--- config.mk ---
export PLATFORM = ihp-sg13g2
export DESIGN_NAME = ps2_direction_decoder
export DESIGN_NICKNAME = d
export VERILOG_FILES = /design/src/rtl/ps2_direction_decoder.sv
export SDC_FILE = /design/constraint.sdc
export NUM_CORES = 1
export LEC_CHECK = 0
export BUFFER_PORTS_ARGS = -buffer_cell sg13g2_buf_2
export CORE_ASPECT_RATIO = 0.75
export CORE_MARGIN = 22
export CORE_UTILIZATION = 53
export DETAILED_ROUTE_END_ITERATION = 10
export PLACE_DENSITY = 0.77
export SLEW_MARGIN = 15
export SYNTH_ARGS = -nofsm -noshare
export SYNTH_HDL_FRONTEND = slang
export SYNTH_SLANG_ARGS = --single-unit
--- constraint.sdc ---
create_clock -name clk -period 1.23 [get_ports clk]
set_input_delay 0.123 -clock clk [delete_from_list [all_inputs] [get_ports clk]]
set_output_delay 0.123 -clock clk [all_outputs]
set_load 0.02 [all_outputs]
--- src/rtl/ps2_direction_decoder.sv ---
// PS/2 keyboard receiver: input conditioning, framed byte capture with parity/stop/timeout
// checking, and E0/F0-aware decoding of make-codes into direction/start/pause events.
module ps2_direction_decoder #(
  parameter int unsigned FILTER_LEN     = 8,
  parameter int unsigned TIMEOUT_CYCLES = 200_000
) (
  input  logic       clk,
  input  logic       reset_n,
  input  logic       ps2_clk,
  input  logic       ps2_data,
  output logic [7:0] key_code,
  output logic       key_valid,
  output logic [1:0] dir_out,
  output logic       dir_valid,
  output logic       start_pulse,
  output logic       pause_pulse,
  output logic       frame_err
);

  localparam int unsigned FW = $clog2(FILTER_LEN + 1);
  localparam int unsigned TW = $clog2(TIMEOUT_CYCLES + 1);

  typedef enum logic [1:0] {IDLE, DATA, PARITY, STOP} state_t;

  logic          clk_s1, clk_s2, data_s1, data_s2;
  logic          clk_filt;
  logic [FW-1:0] filt_cnt;
  logic          filt_flip, fall_evt;

  state_t        state_q, state_d;
  logic [7:0]    shift_q, shift_d;
  logic [2:0]    bit_cnt_q, bit_cnt_d;
  logic          par_q, par_d;
  logic [TW-1:0] tmo_q, tmo_d;
  logic          good_d, bad_d;

  logic          ext, brk;
  logic          map_hit, map_start, map_pause;
  logic [1:0]    map_dir;

  always_ff @(posedge clk or negedge reset_n) begin
    if (!reset_n) begin
      clk_s1  <= 1'b1;
      clk_s2  <= 1'b1;
      data_s1 <= 1'b1;
      data_s2 <= 1'b1;
    end else begin
      clk_s1  <= ps2_clk;
      clk_s2  <= clk_s1;
      data_s1 <= ps2_data;
      data_s2 <= data_s1;
    end
  end

  // Counter tracks how long the synchronized clock has disagreed with the filtered level;
  // the FILTER_LEN-th disagreeing sample flips the filter.
  assign filt_flip = (clk_s2 != clk_filt) && (filt_cnt == FW'(FILTER_LEN - 1));
  assign fall_evt  = filt_flip && clk_filt;

  always_ff @(posedge clk or negedge reset_n) begin
    if (!reset_n) begin
      clk_filt <= 1'b1;
      filt_cnt <= '0;
    end else if (clk_s2 == clk_filt) begin
      filt_cnt <= '0;
    end else if (filt_flip) begin
      clk_filt <= clk_s2;
      filt_cnt <= '0;
    end else begin
      filt_cnt <= filt_cnt + FW'(1);
    end
  end

  always_ff @(posedge clk or negedge reset_n) begin
    if (!reset_n) begin
      state_q   <= IDLE;
      shift_q   <= '0;
      bit_cnt_q <= '0;
      par_q     <= 1'b0;
      tmo_q     <= '0;
    end else begin
      state_q   <= state_d;
      shift_q   <= shift_d;
      bit_cnt_q <= bit_cnt_d;
      par_q     <= par_d;
      tmo_q     <= tmo_d;
    end
  end

  always_comb begin
    state_d   = state_q;
    shift_d   = shift_q;
    bit_cnt_d = bit_cnt_q;
    par_d     = par_q;
    tmo_d     = tmo_q;
    good_d    = 1'b0;
    bad_d     = 1'b0;
    if (state_q == IDLE) tmo_d = '0;
    if (fall_evt) begin
      tmo_d = '0;
      case (state_q)
        IDLE: begin
          if (!data_s2) begin
            state_d   = DATA;
            bit_cnt_d = '0;
            shift_d   = '0;
          end
        end
        DATA: begin
          shift_d   = {data_s2, shift_q[7:1]};
          bit_cnt_d = bit_cnt_q + 3'd1;
          if (bit_cnt_q == 3'd7) state_d = PARITY;
        end
        PARITY: begin
          par_d   = data_s2;
          state_d = STOP;
        end
        STOP: begin
          state_d = IDLE;
          if (((^shift_q) ^ par_q) && data_s2) good_d = 1'b1;
          else                                 bad_d  = 1'b1;
        end
        default: state_d = IDLE;
      endcase
    end else if (state_q != IDLE) begin
      // A fall_evt in the same cycle takes the branch above, so it always beats the timeout.
      if (tmo_q == TW'(TIMEOUT_CYCLES - 1)) begin
        tmo_d   = '0;
        state_d = IDLE;
        bad_d   = 1'b1;
      end else begin
        tmo_d = tmo_q + TW'(1);
      end
    end
  end

  always_ff @(posedge clk or negedge reset_n) begin
    if (!reset_n) begin
      key_code  <= '0;
      key_valid <= 1'b0;
      frame_err <= 1'b0;
    end else begin
      key_valid <= good_d;
      frame_err <= bad_d;
      if (good_d) key_code <= shift_q;
    end
  end

  always_comb begin
    map_hit   = 1'b0;
    map_dir   = 2'b00;
    map_start = 1'b0;
    map_pause = 1'b0;
    if (ext) begin
      case (key_code)
        8'h75: begin map_hit = 1'b1; map_dir = 2'b00; end
        8'h72: begin map_hit = 1'b1; map_dir = 2'b01; end
        8'h6B: begin map_hit = 1'b1; map_dir = 2'b10; end
        8'h74: begin map_hit = 1'b1; map_dir = 2'b11; end
        default: ;
      endcase
    end else begin
      case (key_code)
        8'h1D: begin map_hit = 1'b1; map_dir = 2'b00; end
        8'h1B: begin map_hit = 1'b1; map_dir = 2'b01; end
        8'h1C: begin map_hit = 1'b1; map_dir = 2'b10; end
        8'h23: begin map_hit = 1'b1; map_dir = 2'b11; end
        8'h29: map_start = 1'b1;
        8'h4D: map_pause = 1'b1;
        default: ;
      endcase
    end
  end

  always_ff @(posedge clk or negedge reset_n) begin
    if (!reset_n) begin
      ext         <= 1'b0;
      brk         <= 1'b0;
      dir_out     <= 2'b11;
      dir_valid   <= 1'b0;
      start_pulse <= 1'b0;
      pause_pulse <= 1'b0;
    end else begin
      dir_valid   <= 1'b0;
      start_pulse <= 1'b0;
      pause_pulse <= 1'b0;
      if (key_valid) begin
        if (key_code == 8'hE0) begin
          ext <= 1'b1;
        end else if (key_code == 8'hF0) begin
          brk <= 1'b1;
        end else begin
          ext <= 1'b0;
          brk <= 1'b0;
          if (!brk) begin
            if (map_hit) begin
              dir_out   <= map_dir;
              dir_valid <= 1'b1;
            end
            start_pulse <= map_start;
            pause_pulse <= map_pause;
          end
        end
      end
    end
  end

endmodule

==> results of run 1 <==
## worst min path at each step
stage | endpoint | slack, ns | cells past startpoint
final | tmo_q[14] | 0.05 | 1
after global routing | tmo_q[14] | 0.03 | 1
after floorplan | clk_s1 | 0.17 | 1
after CTS | tmo_q[14] | 0.03 | 1
after detailed placement | clk_s2 | 0.19 | 0
after global placement | data_s2 | 0.19 | 0
## what timing repair did
item,CTS,global route
setup endpoints to repair,0,39
endpoints found under the hold margin,2,0
gates resized for setup,0,7
setup buffers,0,4
hold buffers,2,0
## kinds of logic after synthesis
kind of cell / after synthesis / synth area share (%)
buf+inv: 43 / 5.195
compound gates: 36 / 7.147
flops: 58 / 56.89
xor+xnor: 27 / 7.847
simple gates: 103 / 18.56
mux: 12 / 4.359
## area by class of cell
cell class | instances | area (µm²)
Timing Repair Buffer | 65 | 609.6
Multi-Input combinational cell | 178 | 1916
Inverter | 35 | 190.5
Fill cell | 456 | 3315
Sequential cell | 58 | 2845
Clock buffer | 17 | 391.9
Clock inverter | 6 | 32.66
## sequential cells by signal, indices dropped and copies added, names as in the netlist
name,flops
par_q,1
clk_s2,1
frame_err,1
clk_s1,1
key_code,8
pause_pulse,1
clk_filt,1
data_s1,1
bit_cnt_q,3
ext,1
filt_cnt,4
brk,1
dir_valid,1
shift_q,8
data_s2,1
start_pulse,1
tmo_q,18
dir_out,2
state_q,2
key_valid,1
## cells in the final DEF, fill, tap and decap left out, drive strengths merged, types with 8 or more instances in the layout
master,instances
a22oi,13
buf,80
dfrbpq,58
inv,41
mux2,12
nand2,16
nor2,36
nor3,8
o21ai,18
xnor2,22
## worst max-delay path, stage by stage (launching register included)
cell and delay (ns):
dfrbpq_1 0.18, xnor2_1 0.10, xnor2_1 0.11, xnor2_1 0.11
mux2_1 0.15, and4_1 0.15, buf_8 0.10, mux2_1 0.16
## layer usage
layer   share of wire, %  up-vias  GRT usage (%)
Metal5                 0        -              0
Metal4              0.92        0              0
Metal3                43       22          8.814
Metal2                56      906          13.54
Metal1                 -     1125              -
## power by group through the flow
| stage | sequential (mW) | combinational [mW] | clock [mW] |
|---|---|---|---|
| floorplan | 2.70 | 0.0989 | 0 |
| global placement | 2.70 | 0.192 | 0 |
| detailed placement | 2.70 | 0.198 | 0 |
| CTS | 2.68 | 0.203 | 1.56 |
| global route | 2.68 | 0.226 | 1.63 |
| finish | 2.68 | 0.202 | 1.53 |
==> reports/metrics.csv, run 1 <==
stage;metric;value;unit
outcome;status;finished with violations;
outcome;failing checks;fanout limit;
finish;final core utilization;64.36;%
synth;top cell type's share of synthesized area;56.89;%
finish;Synth-to-Final Area Change;19.83;%
synth;yosys warns;1;
timing;Setup Viol. Count Final;0;
setup_path;kind of critical path;register to register;
finish;cell area after layout;5986;µm²
pwr;overall power;4.408;mW
route;Detailed Routing Iterations Pass 1;4;
synth;cell taking the most area after synthesis;dfrbpq_1;
synth;leading post-synthesis cells by cell area;dfrbpq_1, xnor2_1, nor2_1, mux2_1, inv_1;
timing;pins over their fanout limit;1;
setup_path;Reg-to-Reg End;key_code[3];
global_route;initial antenna violation count;0;
route;wire length on Metal3;3127;µm
pwr;internal power;3.732;mW
placed_design;placed insts;330;
synth;Synth top cells by count;dfrbpq_1, nor2_1, inv_1, xnor2_1, o21ai_1;
timing;measured slew at the worst slew-check pin;0.2294;ns
global_route;first-pass GRT wire length;12030;µm
die;Initial Utilization;53.71;%
route;First DRT Iteration DRCs;77;
timing;Final Skew;0.005346;ns
synth;Syn Nets;283;
die;Core Box Area;9301;µm²
setup_path;Crit path required time;1.44;ns
timing;setup TNS;0;ns
finish;post-route insts no fill;359;
cts;clk buf depth;2;
setup_path;Worst Reg-to-Reg Cells;7;
global_route;largest net degree at the start of global routing;17;
synth;Mapped Area;4995;µm²
finish;share of layout cells above drive strength 1;15.60;%
die;tap cells;0;
setup_path;crit path max fanout;8;
pwr;leakage;243.8;nW
placed_design;pre-CTS setup slack;0.02309;ns
die;die span in x;156.1;µm
die;IO Count;19;
synth;synth unique cells;27;
setup_path;R2R setup slack;0.06;ns
die;die footprint;19990;µm²
timing;Final Hold Vio Count;0;
pwr;Gate power share;4.6;%
cts;clock root cell;buf_4;
synth;sequential-to-total area share from yosys stat;56.89;%
placed_design;cell area after placement;5463;µm²
synth;#FFs+latches synth;58;
synth;Mapped Cells;279;
finish;Layout Nets;359;
route;Final ANT Viol Nets;0;
timing;RSZ-0062 raised after global routing;true;
synth;Syn Area/Cell;17.90;µm²
pwr;power per cell area;736.5;nW/µm²
route;Remaining DRCs;0;
pwr;Switch Pwr;676.0;µW
route;Vias/cell;5.719;
synth;top-count cell post-synth;dfrbpq_1;
timing;Max Slew Vio Count;0;
setup_path;end point of the critical path;key_code[3];
cts;Max H-tree Level;4;
global_route;GRT Total Usage;5.438;%
route;drt total wl;7206;µm
setup_path;Critical Path End Type;register;
timing;period utilization;95.31;%
cts;Skew-Pair Late Insertion Delay;0.33;ns
setup_path;Arr. time, crit path;1.38;ns
die;Site Rows;22;
timing;Final min period;1.172;ns
route;Metal2 wire length;4012;µm
setup_path;FF-to-FF Start;shift_q[0];
timing;worst setup margin;0.05765;ns
global_route;GRT Residual Overflow;0;
placed_design;count of buffers from port buffering;18;
placed_design;Detail Placement HPWL;5263;µm
finish;n_diodes;0;
route;Avg WL per Cell;20.07;µm
cts;CTS buffer count;17;
setup_path;worst setup path startpoint;shift_q[0];
cts;clk slew on worst S/H paths;0.03;ns
route;routed wl Metal4;66;µm
setup_path;Worst setup SP type;register;
route;Vias;2053;
cts;CTS tree;built;
flow_run;maxcap violations;0;
die;Die H;128.1;µm
pwr;Max rail drop VDD;6141;µV
timing;Fin Hold WS;0.04666;ns
timing;worst rel slew slack;90.85;%
pwr;Sw Share;15.34;%
cts;CTS Sinks;58;
global_route;vias in the first global route;2079;
pwr;Clock power frac;34.6;%
min_path;HP Class;input port to async pin;
timing;highest clock rate;0.8530;GHz
synth;ys flop type;dfrbpq_1;
pwr;sequential power share;60.8;%
placed_design;routability cong.;0.4604;
Power figures use the tool's default switching activity.
==> run 2, diff against run 1 <==
Settings changed: CORE_UTILIZATION 53 to 64, PLACE_DENSITY 0.77 to 0.87.
Clock period 1.23 ns to 1.4 ns, I/O delays scaled along.
==> run 2 against run 1 <==
The run still ends with fanout limit unresolved. Design area down 4.3%. Wire length down 0.74%. Clock power down 13%. Worst hold slack worse by 0.014 ns. Non-clock buffer count down 22. Utilization up 10 points. First-iteration DRC count down 14%. Clock skew down 0.0032 ns. Maximum frequency down 11%.
==> reports/metrics.csv, run 2 (same netlist as run 1, synthesis figures left out) <==
stage;metric;value;unit
timing;Max Slew Vio Count;0;
timing;Setup Viol. Count Final;0;
global_route;GRT Residual Overflow;0;
route;Avg WL per Cell;21.23;µm
route;Vias;1969;
placed_design;Detail Placement HPWL;5333;µm
setup_path;Crit path required time;1.61;ns
finish;Synth-to-Final Area Change;14.71;%
timing;measured slew at the worst slew-check pin;0.2781;ns
timing;pins over their fanout limit;1;
setup_path;worst setup path startpoint;shift_q[3];
route;Detailed Routing Iterations Pass 1;4;
finish;number of flip-flops under the largest register name;18;
setup_path;Reg-to-Reg End;key_code[1];
outcome;status;finished with violations;
global_route;GRT Total Usage;6.115;%
cts;CTS Sinks;58;
global_route;initial antenna violation count;0;
placed_design;count of buffers from port buffering;18;
route;Vias/cell;5.843;
timing;period utilization;93.67;%
finish;most frequent cells in the layout;dfrbpq_1, inv_1, nor2_1;
global_route;vias in the first global route;2040;
die;IO Count;19;
cts;clock root cell;buf_4;
global_route;largest net degree at the start of global routing;17;
global_route;first-pass GRT wire length;12000;µm
setup_path;Critical Path End Type;register;
setup_path;kind of critical path;register to register;
pwr;leakage;161.6;nW
finish;most common cell after layout, fill and taps aside;dfrbpq_1;
finish;final core utilization;74.48;%
setup_path;Arr. time, crit path;1.52;ns
cts;clk slew on worst S/H paths;0.03;ns
timing;worst rel slew slack;88.91;%
flow_run;maxcap violations;0;
die;Die H;120.5;µm
die;Site Rows;20;
timing;Fin Hold WS;0.03310;ns
pwr;Max rail drop VDD;3098;µV
timing;highest clock rate;0.7626;GHz
timing;Final Hold Vio Count;0;
setup_path;R2R setup slack;0.09;ns
cts;CTS buffer count;17;
setup_path;crit path max fanout;8;
timing;Final min period;1.311;ns
die;die span in x;146.0;µm
die;tap cells;0;
cts;CTS tree;built;
finish;Biggest register;tmo_q;
setup_path;FF-to-FF Start;shift_q[3];
min_path;HP Class;input port to async pin;
cts;clk buf depth;2;
finish;n_diodes;0;
route;drt total wl;7153;µm
finish;Top Registers;tmo_q: 18 flops, key_code: 8 flops, shift_q: 8 flops;
route;Remaining DRCs;0;
die;Initial Utilization;64.93;%
die;Core Box Area;7693;µm²
cts;Skew-Pair Late Insertion Delay;0.32;ns
setup_path;Worst Reg-to-Reg Cells;6;
die;die footprint;17600;µm²
finish;share of layout cells above drive strength 1;13.65;%
route;Final ANT Viol Nets;0;
route;First DRT Iteration DRCs;66;
pwr;power per cell area;669.2;nW/µm²
placed_design;routability cong.;0.4894;
timing;Final Skew;0.002155;ns
finish;Layout Nets;337;
cts;Max H-tree Level;4;
setup_path;Worst setup SP type;register;
outcome;failing checks;fanout limit;
-- run 2: worst max-delay path, cell delays in order (launching register included) --
cell      delay [ns]
dfrbpq_1        0.22
xnor2_1         0.12
xnor2_1         0.11
nor2b_1         0.12
mux2_1          0.13
and4_2          0.29
mux2_1          0.19
-- run 2: timing repair --
item	4_1_cts	5_1_grt
endpoints found under the hold margin	2	0
resized for setup	0	3
hold buffers	2	0
setup buffers	0	1
setup endpoints to repair	0	26
-- run 2: final cells by class --
cell class	count	area, µm²
multi-input cells	178	1903
flip-flops and latches	58	2841
clock buffers	17	391.9
inverters	35	190.5
fillers	306	1963
clock inverters	6	32.66
repair buffers	43	370.1
-- run 2: worst max-delay path by stage --
stage	slack (ns)	end	cells after the start
2_1_floorplan	0.14	tmo_q[16]	7
3_3_place_gp	0.09	key_code[3]	6
3_5_place_dp	0.06	key_code[1]	6
4_1_cts	0.04	frame_err	7
5_1_grt	-0.005	frame_err	8
6_report	0.09	key_code[1]	6
-- run 2: power breakdown --
part	switching [mW]	internal (mW)
Clock	0.462	0.871
Sequential	0.0368	2.32
Combinational	0.0828	0.0578
-- run 2: through the flow --
| step | instances | cell area (µm²) | setup TNS (ns) | setup WS [ns] | total power [mW] |
|---|---|---|---|---|---|
| after global routing | 337 | 5730 | -0.005438 | -0.005438 | 3.948 |
| after floorplan | 279 | 4995 | 0 | 0.1425 | 2.459 |
| after detailed placement | 311 | 5253 | 0 | 0.06007 | 2.518 |
| after CTS | 336 | 5710 | 0 | 0.03904 | 3.853 |
| after global placement | 311 | 5253 | 0 | 0.09152 | 2.507 |
| final | 337 | 5730 | 0 | 0.08862 | 3.834 |
-- run 2: metal layers --
layer	up-vias	part of all wire [%]	track usage, %	wire, µm
Metal2	873	57	16.19	4074
Metal1	1077	-	-	-
Metal3	19	42	9.271	2994
Metal5	-	0	0	0
Metal4	0	1.2	0	84
==> run 3, diff against run 2 <==
Settings changed: CTS_BUF_LIST set to sg13g2_buf_16, RECOVER_POWER set to 25.
==> run 3 against run 2 <==
The flow still finishes with violations (fanout limit). Clock skew up 0.0056 ns. Worst hold slack improved by 0.0078 ns. Sequential cell count did not move. Non-clock buffer count unchanged. Critical endpoint is now tmo_q[12]. Largest cell class unchanged.
==> reports/metrics.csv, run 3 (same netlist as run 1, synthesis figures left out) <==
stage;metric;value;unit
finish;share of layout cells above drive strength 1;12.76;%
setup_path;crit path max fanout;8;
placed_design;count of buffers from port buffering;18;
finish;post-route insts no fill;337;
setup_path;CP bufs+invs;2;
finish;most common cell after layout, fill and taps aside;dfrbpq_1;
route;First DRT Iteration DRCs;133;
die;Initial Utilization;64.93;%
placed_design;placed insts;311;
min_path;HP Class;input port to register;
timing;highest clock rate;0.7576;GHz
setup_path;Worst setup SP type;register;
finish;FF/Latch Area;2841;µm²
die;Core Box Area;7693;µm²
timing;pins over their fanout limit;1;
die;IO Count;19;
die;tap cells;0;
placed_design;cell area after placement;5253;µm²
timing;Final Hold Vio Count;0;
finish;most frequent cells in the layout;dfrbpq_1, inv_1, nor2_1;
setup_path;critical-path cell list;nand4_1 -> buf_1 -> nor4_2 -> nand3_1 -> buf_2 -> nor2_1 -> xnor2_1 -> nor2_1;
cts;CTS buffer count;17;
timing;period utilization;94.28;%
finish;Top Registers;tmo_q: 18 flops, key_code: 8 flops, shift_q: 8 flops;
finish;Synth-to-Final Area Change;21.83;%
cts;# hold bufs at CTS;0;
setup_path;CP top delay family;simple AND/OR/NAND/NOR gates;
cts;Max H-tree Level;4;
placed_design;Detail Placement HPWL;5333;µm
timing;Max Slew Vio Count;0;
cts;clk slew on worst S/H paths;0.02;ns
die;Site Rows;20;
finish;Layout Nets;337;
finish;area of the multi-input gates;1903;µm²
finish;cell area after layout;6086;µm²
cts;Skew-Pair Late Insertion Delay;0.21;ns
die;die span in x;146.0;µm
timing;Final min period;1.320;ns
route;drt total wl;8345;µm
timing;RSZ-0062 raised after global routing;false;
pwr;power per cell area;802.4;nW/µm²
timing;setup TNS;0;ns
timing;Setup Viol. Count Final;0;
placed_design;pre-CTS setup slack;0.06007;ns
outcome;status;finished with violations;
cts;CTS Sinks;58;
global_route;vias in the first global route;2117;
global_route;GRT Total Usage;7.075;%
pwr;overall power;4.883;mW
route;Final ANT Viol Nets;0;
cts;clk buf depth;2;
timing;worst rel slew slack;88.11;%
pwr;leakage;150.8;nW
route;Vias/cell;6.113;
setup_path;critical path's slowest cell;dfrbpq_1;
cts;CTS tree;built;
timing;Fin Hold WS;0.04093;ns
finish;Biggest register;tmo_q;
placed_design;routability cong.;0.4894;
die;Die H;120.5;µm
setup_path;Crit path required time;1.48;ns
route;Detailed Routing Iterations Pass 1;4;
outcome;failing checks;fanout limit;
timing;worst setup margin;0.08007;ns
flow_run;maxcap violations;0;
global_route;GRT Residual Overflow;0;
route;Vias;2060;
setup_path;Arr. time, crit path;1.40;ns
setup_path;worst stage delay on the critical path;0.22;ns
finish;n_diodes;0;
finish;number of flip-flops under the largest register name;18;
global_route;initial antenna violation count;0;
setup_path;FF-to-FF Start;tmo_q[1];
die;die footprint;17600;µm²
pwr;Max rail drop VDD;5902;µV
setup_path;kind of critical path;register to register;
setup_path;worst setup path startpoint;tmo_q[1];
cts;clock root cell;buf_16;
finish;final core utilization;79.10;%
setup_path;Critical Path End Type;register;
global_route;first-pass GRT wire length;13730;µm
route;Remaining DRCs;0;
timing;measured slew at the worst slew-check pin;0.2982;ns
finish;Fill cells;276;
setup_path;CP dominant cell by count;nor2_1;
global_route;largest net degree at the start of global routing;17;
min_path;hold wc startpoint;ps2_clk;
route;Avg WL per Cell;24.76;µm
timing;Final Skew;0.007794;ns
-- run 3: cell count changes in the layout (fill, tap and decap cells not counted), sizes merged --
cell	before	now
dlygate4sd3	2	0
buf	58	60
-- run 3: area by class of cell --
cell class                 instances  area share, %
sequential                        58          46.69
timing repair buffer              43          5.695
clock inverter                     6         0.5367
clock buffer                      17          12.67
inverter                          35          3.131
multi-input combinational        178          31.28
-- run 3: final timing paths --
kind | cells past startpoint | slack [ns] | endpoint
worst min register to register | 0 | 0.19 | clk_s2
worst max-delay path | 8 | 0.08 | tmo_q[12]
max in group asynchronous | 4 | 0.62 | shift_q[6]
min in group asynchronous | 1 | 0.25 | ext
worst min-delay path | 2 | 0.04 | clk_s1
worst max register to register | 8 | 0.08 | tmo_q[12]
-- run 3: what timing repair did --
action                                  CTS  global route
gates cloned                              0             0
pin swaps                                 0             2
setup buffers                             1             2
gates resized for setup                   0             4
endpoints found under the setup margin    1            26
-- run 3: where the power goes --
group	internal [mW]	switching (mW)
clock	1.76	0.620
combinational	0.0537	0.0828
sequential	2.33	0.0379
-- run 3: routing by layer --
layer / vias up / GRT usage [%] / part of all wire (%) / routed length, µm
Metal4: 0 / 0.3293 / 5.5 / 458
Metal2: 917 / 20.23 / 56 / 4675
Metal1: 1077 / - / - / -
Metal3: 66 / 9.410 / 38 / 3211
Metal5: - / 0 / 0 / 0
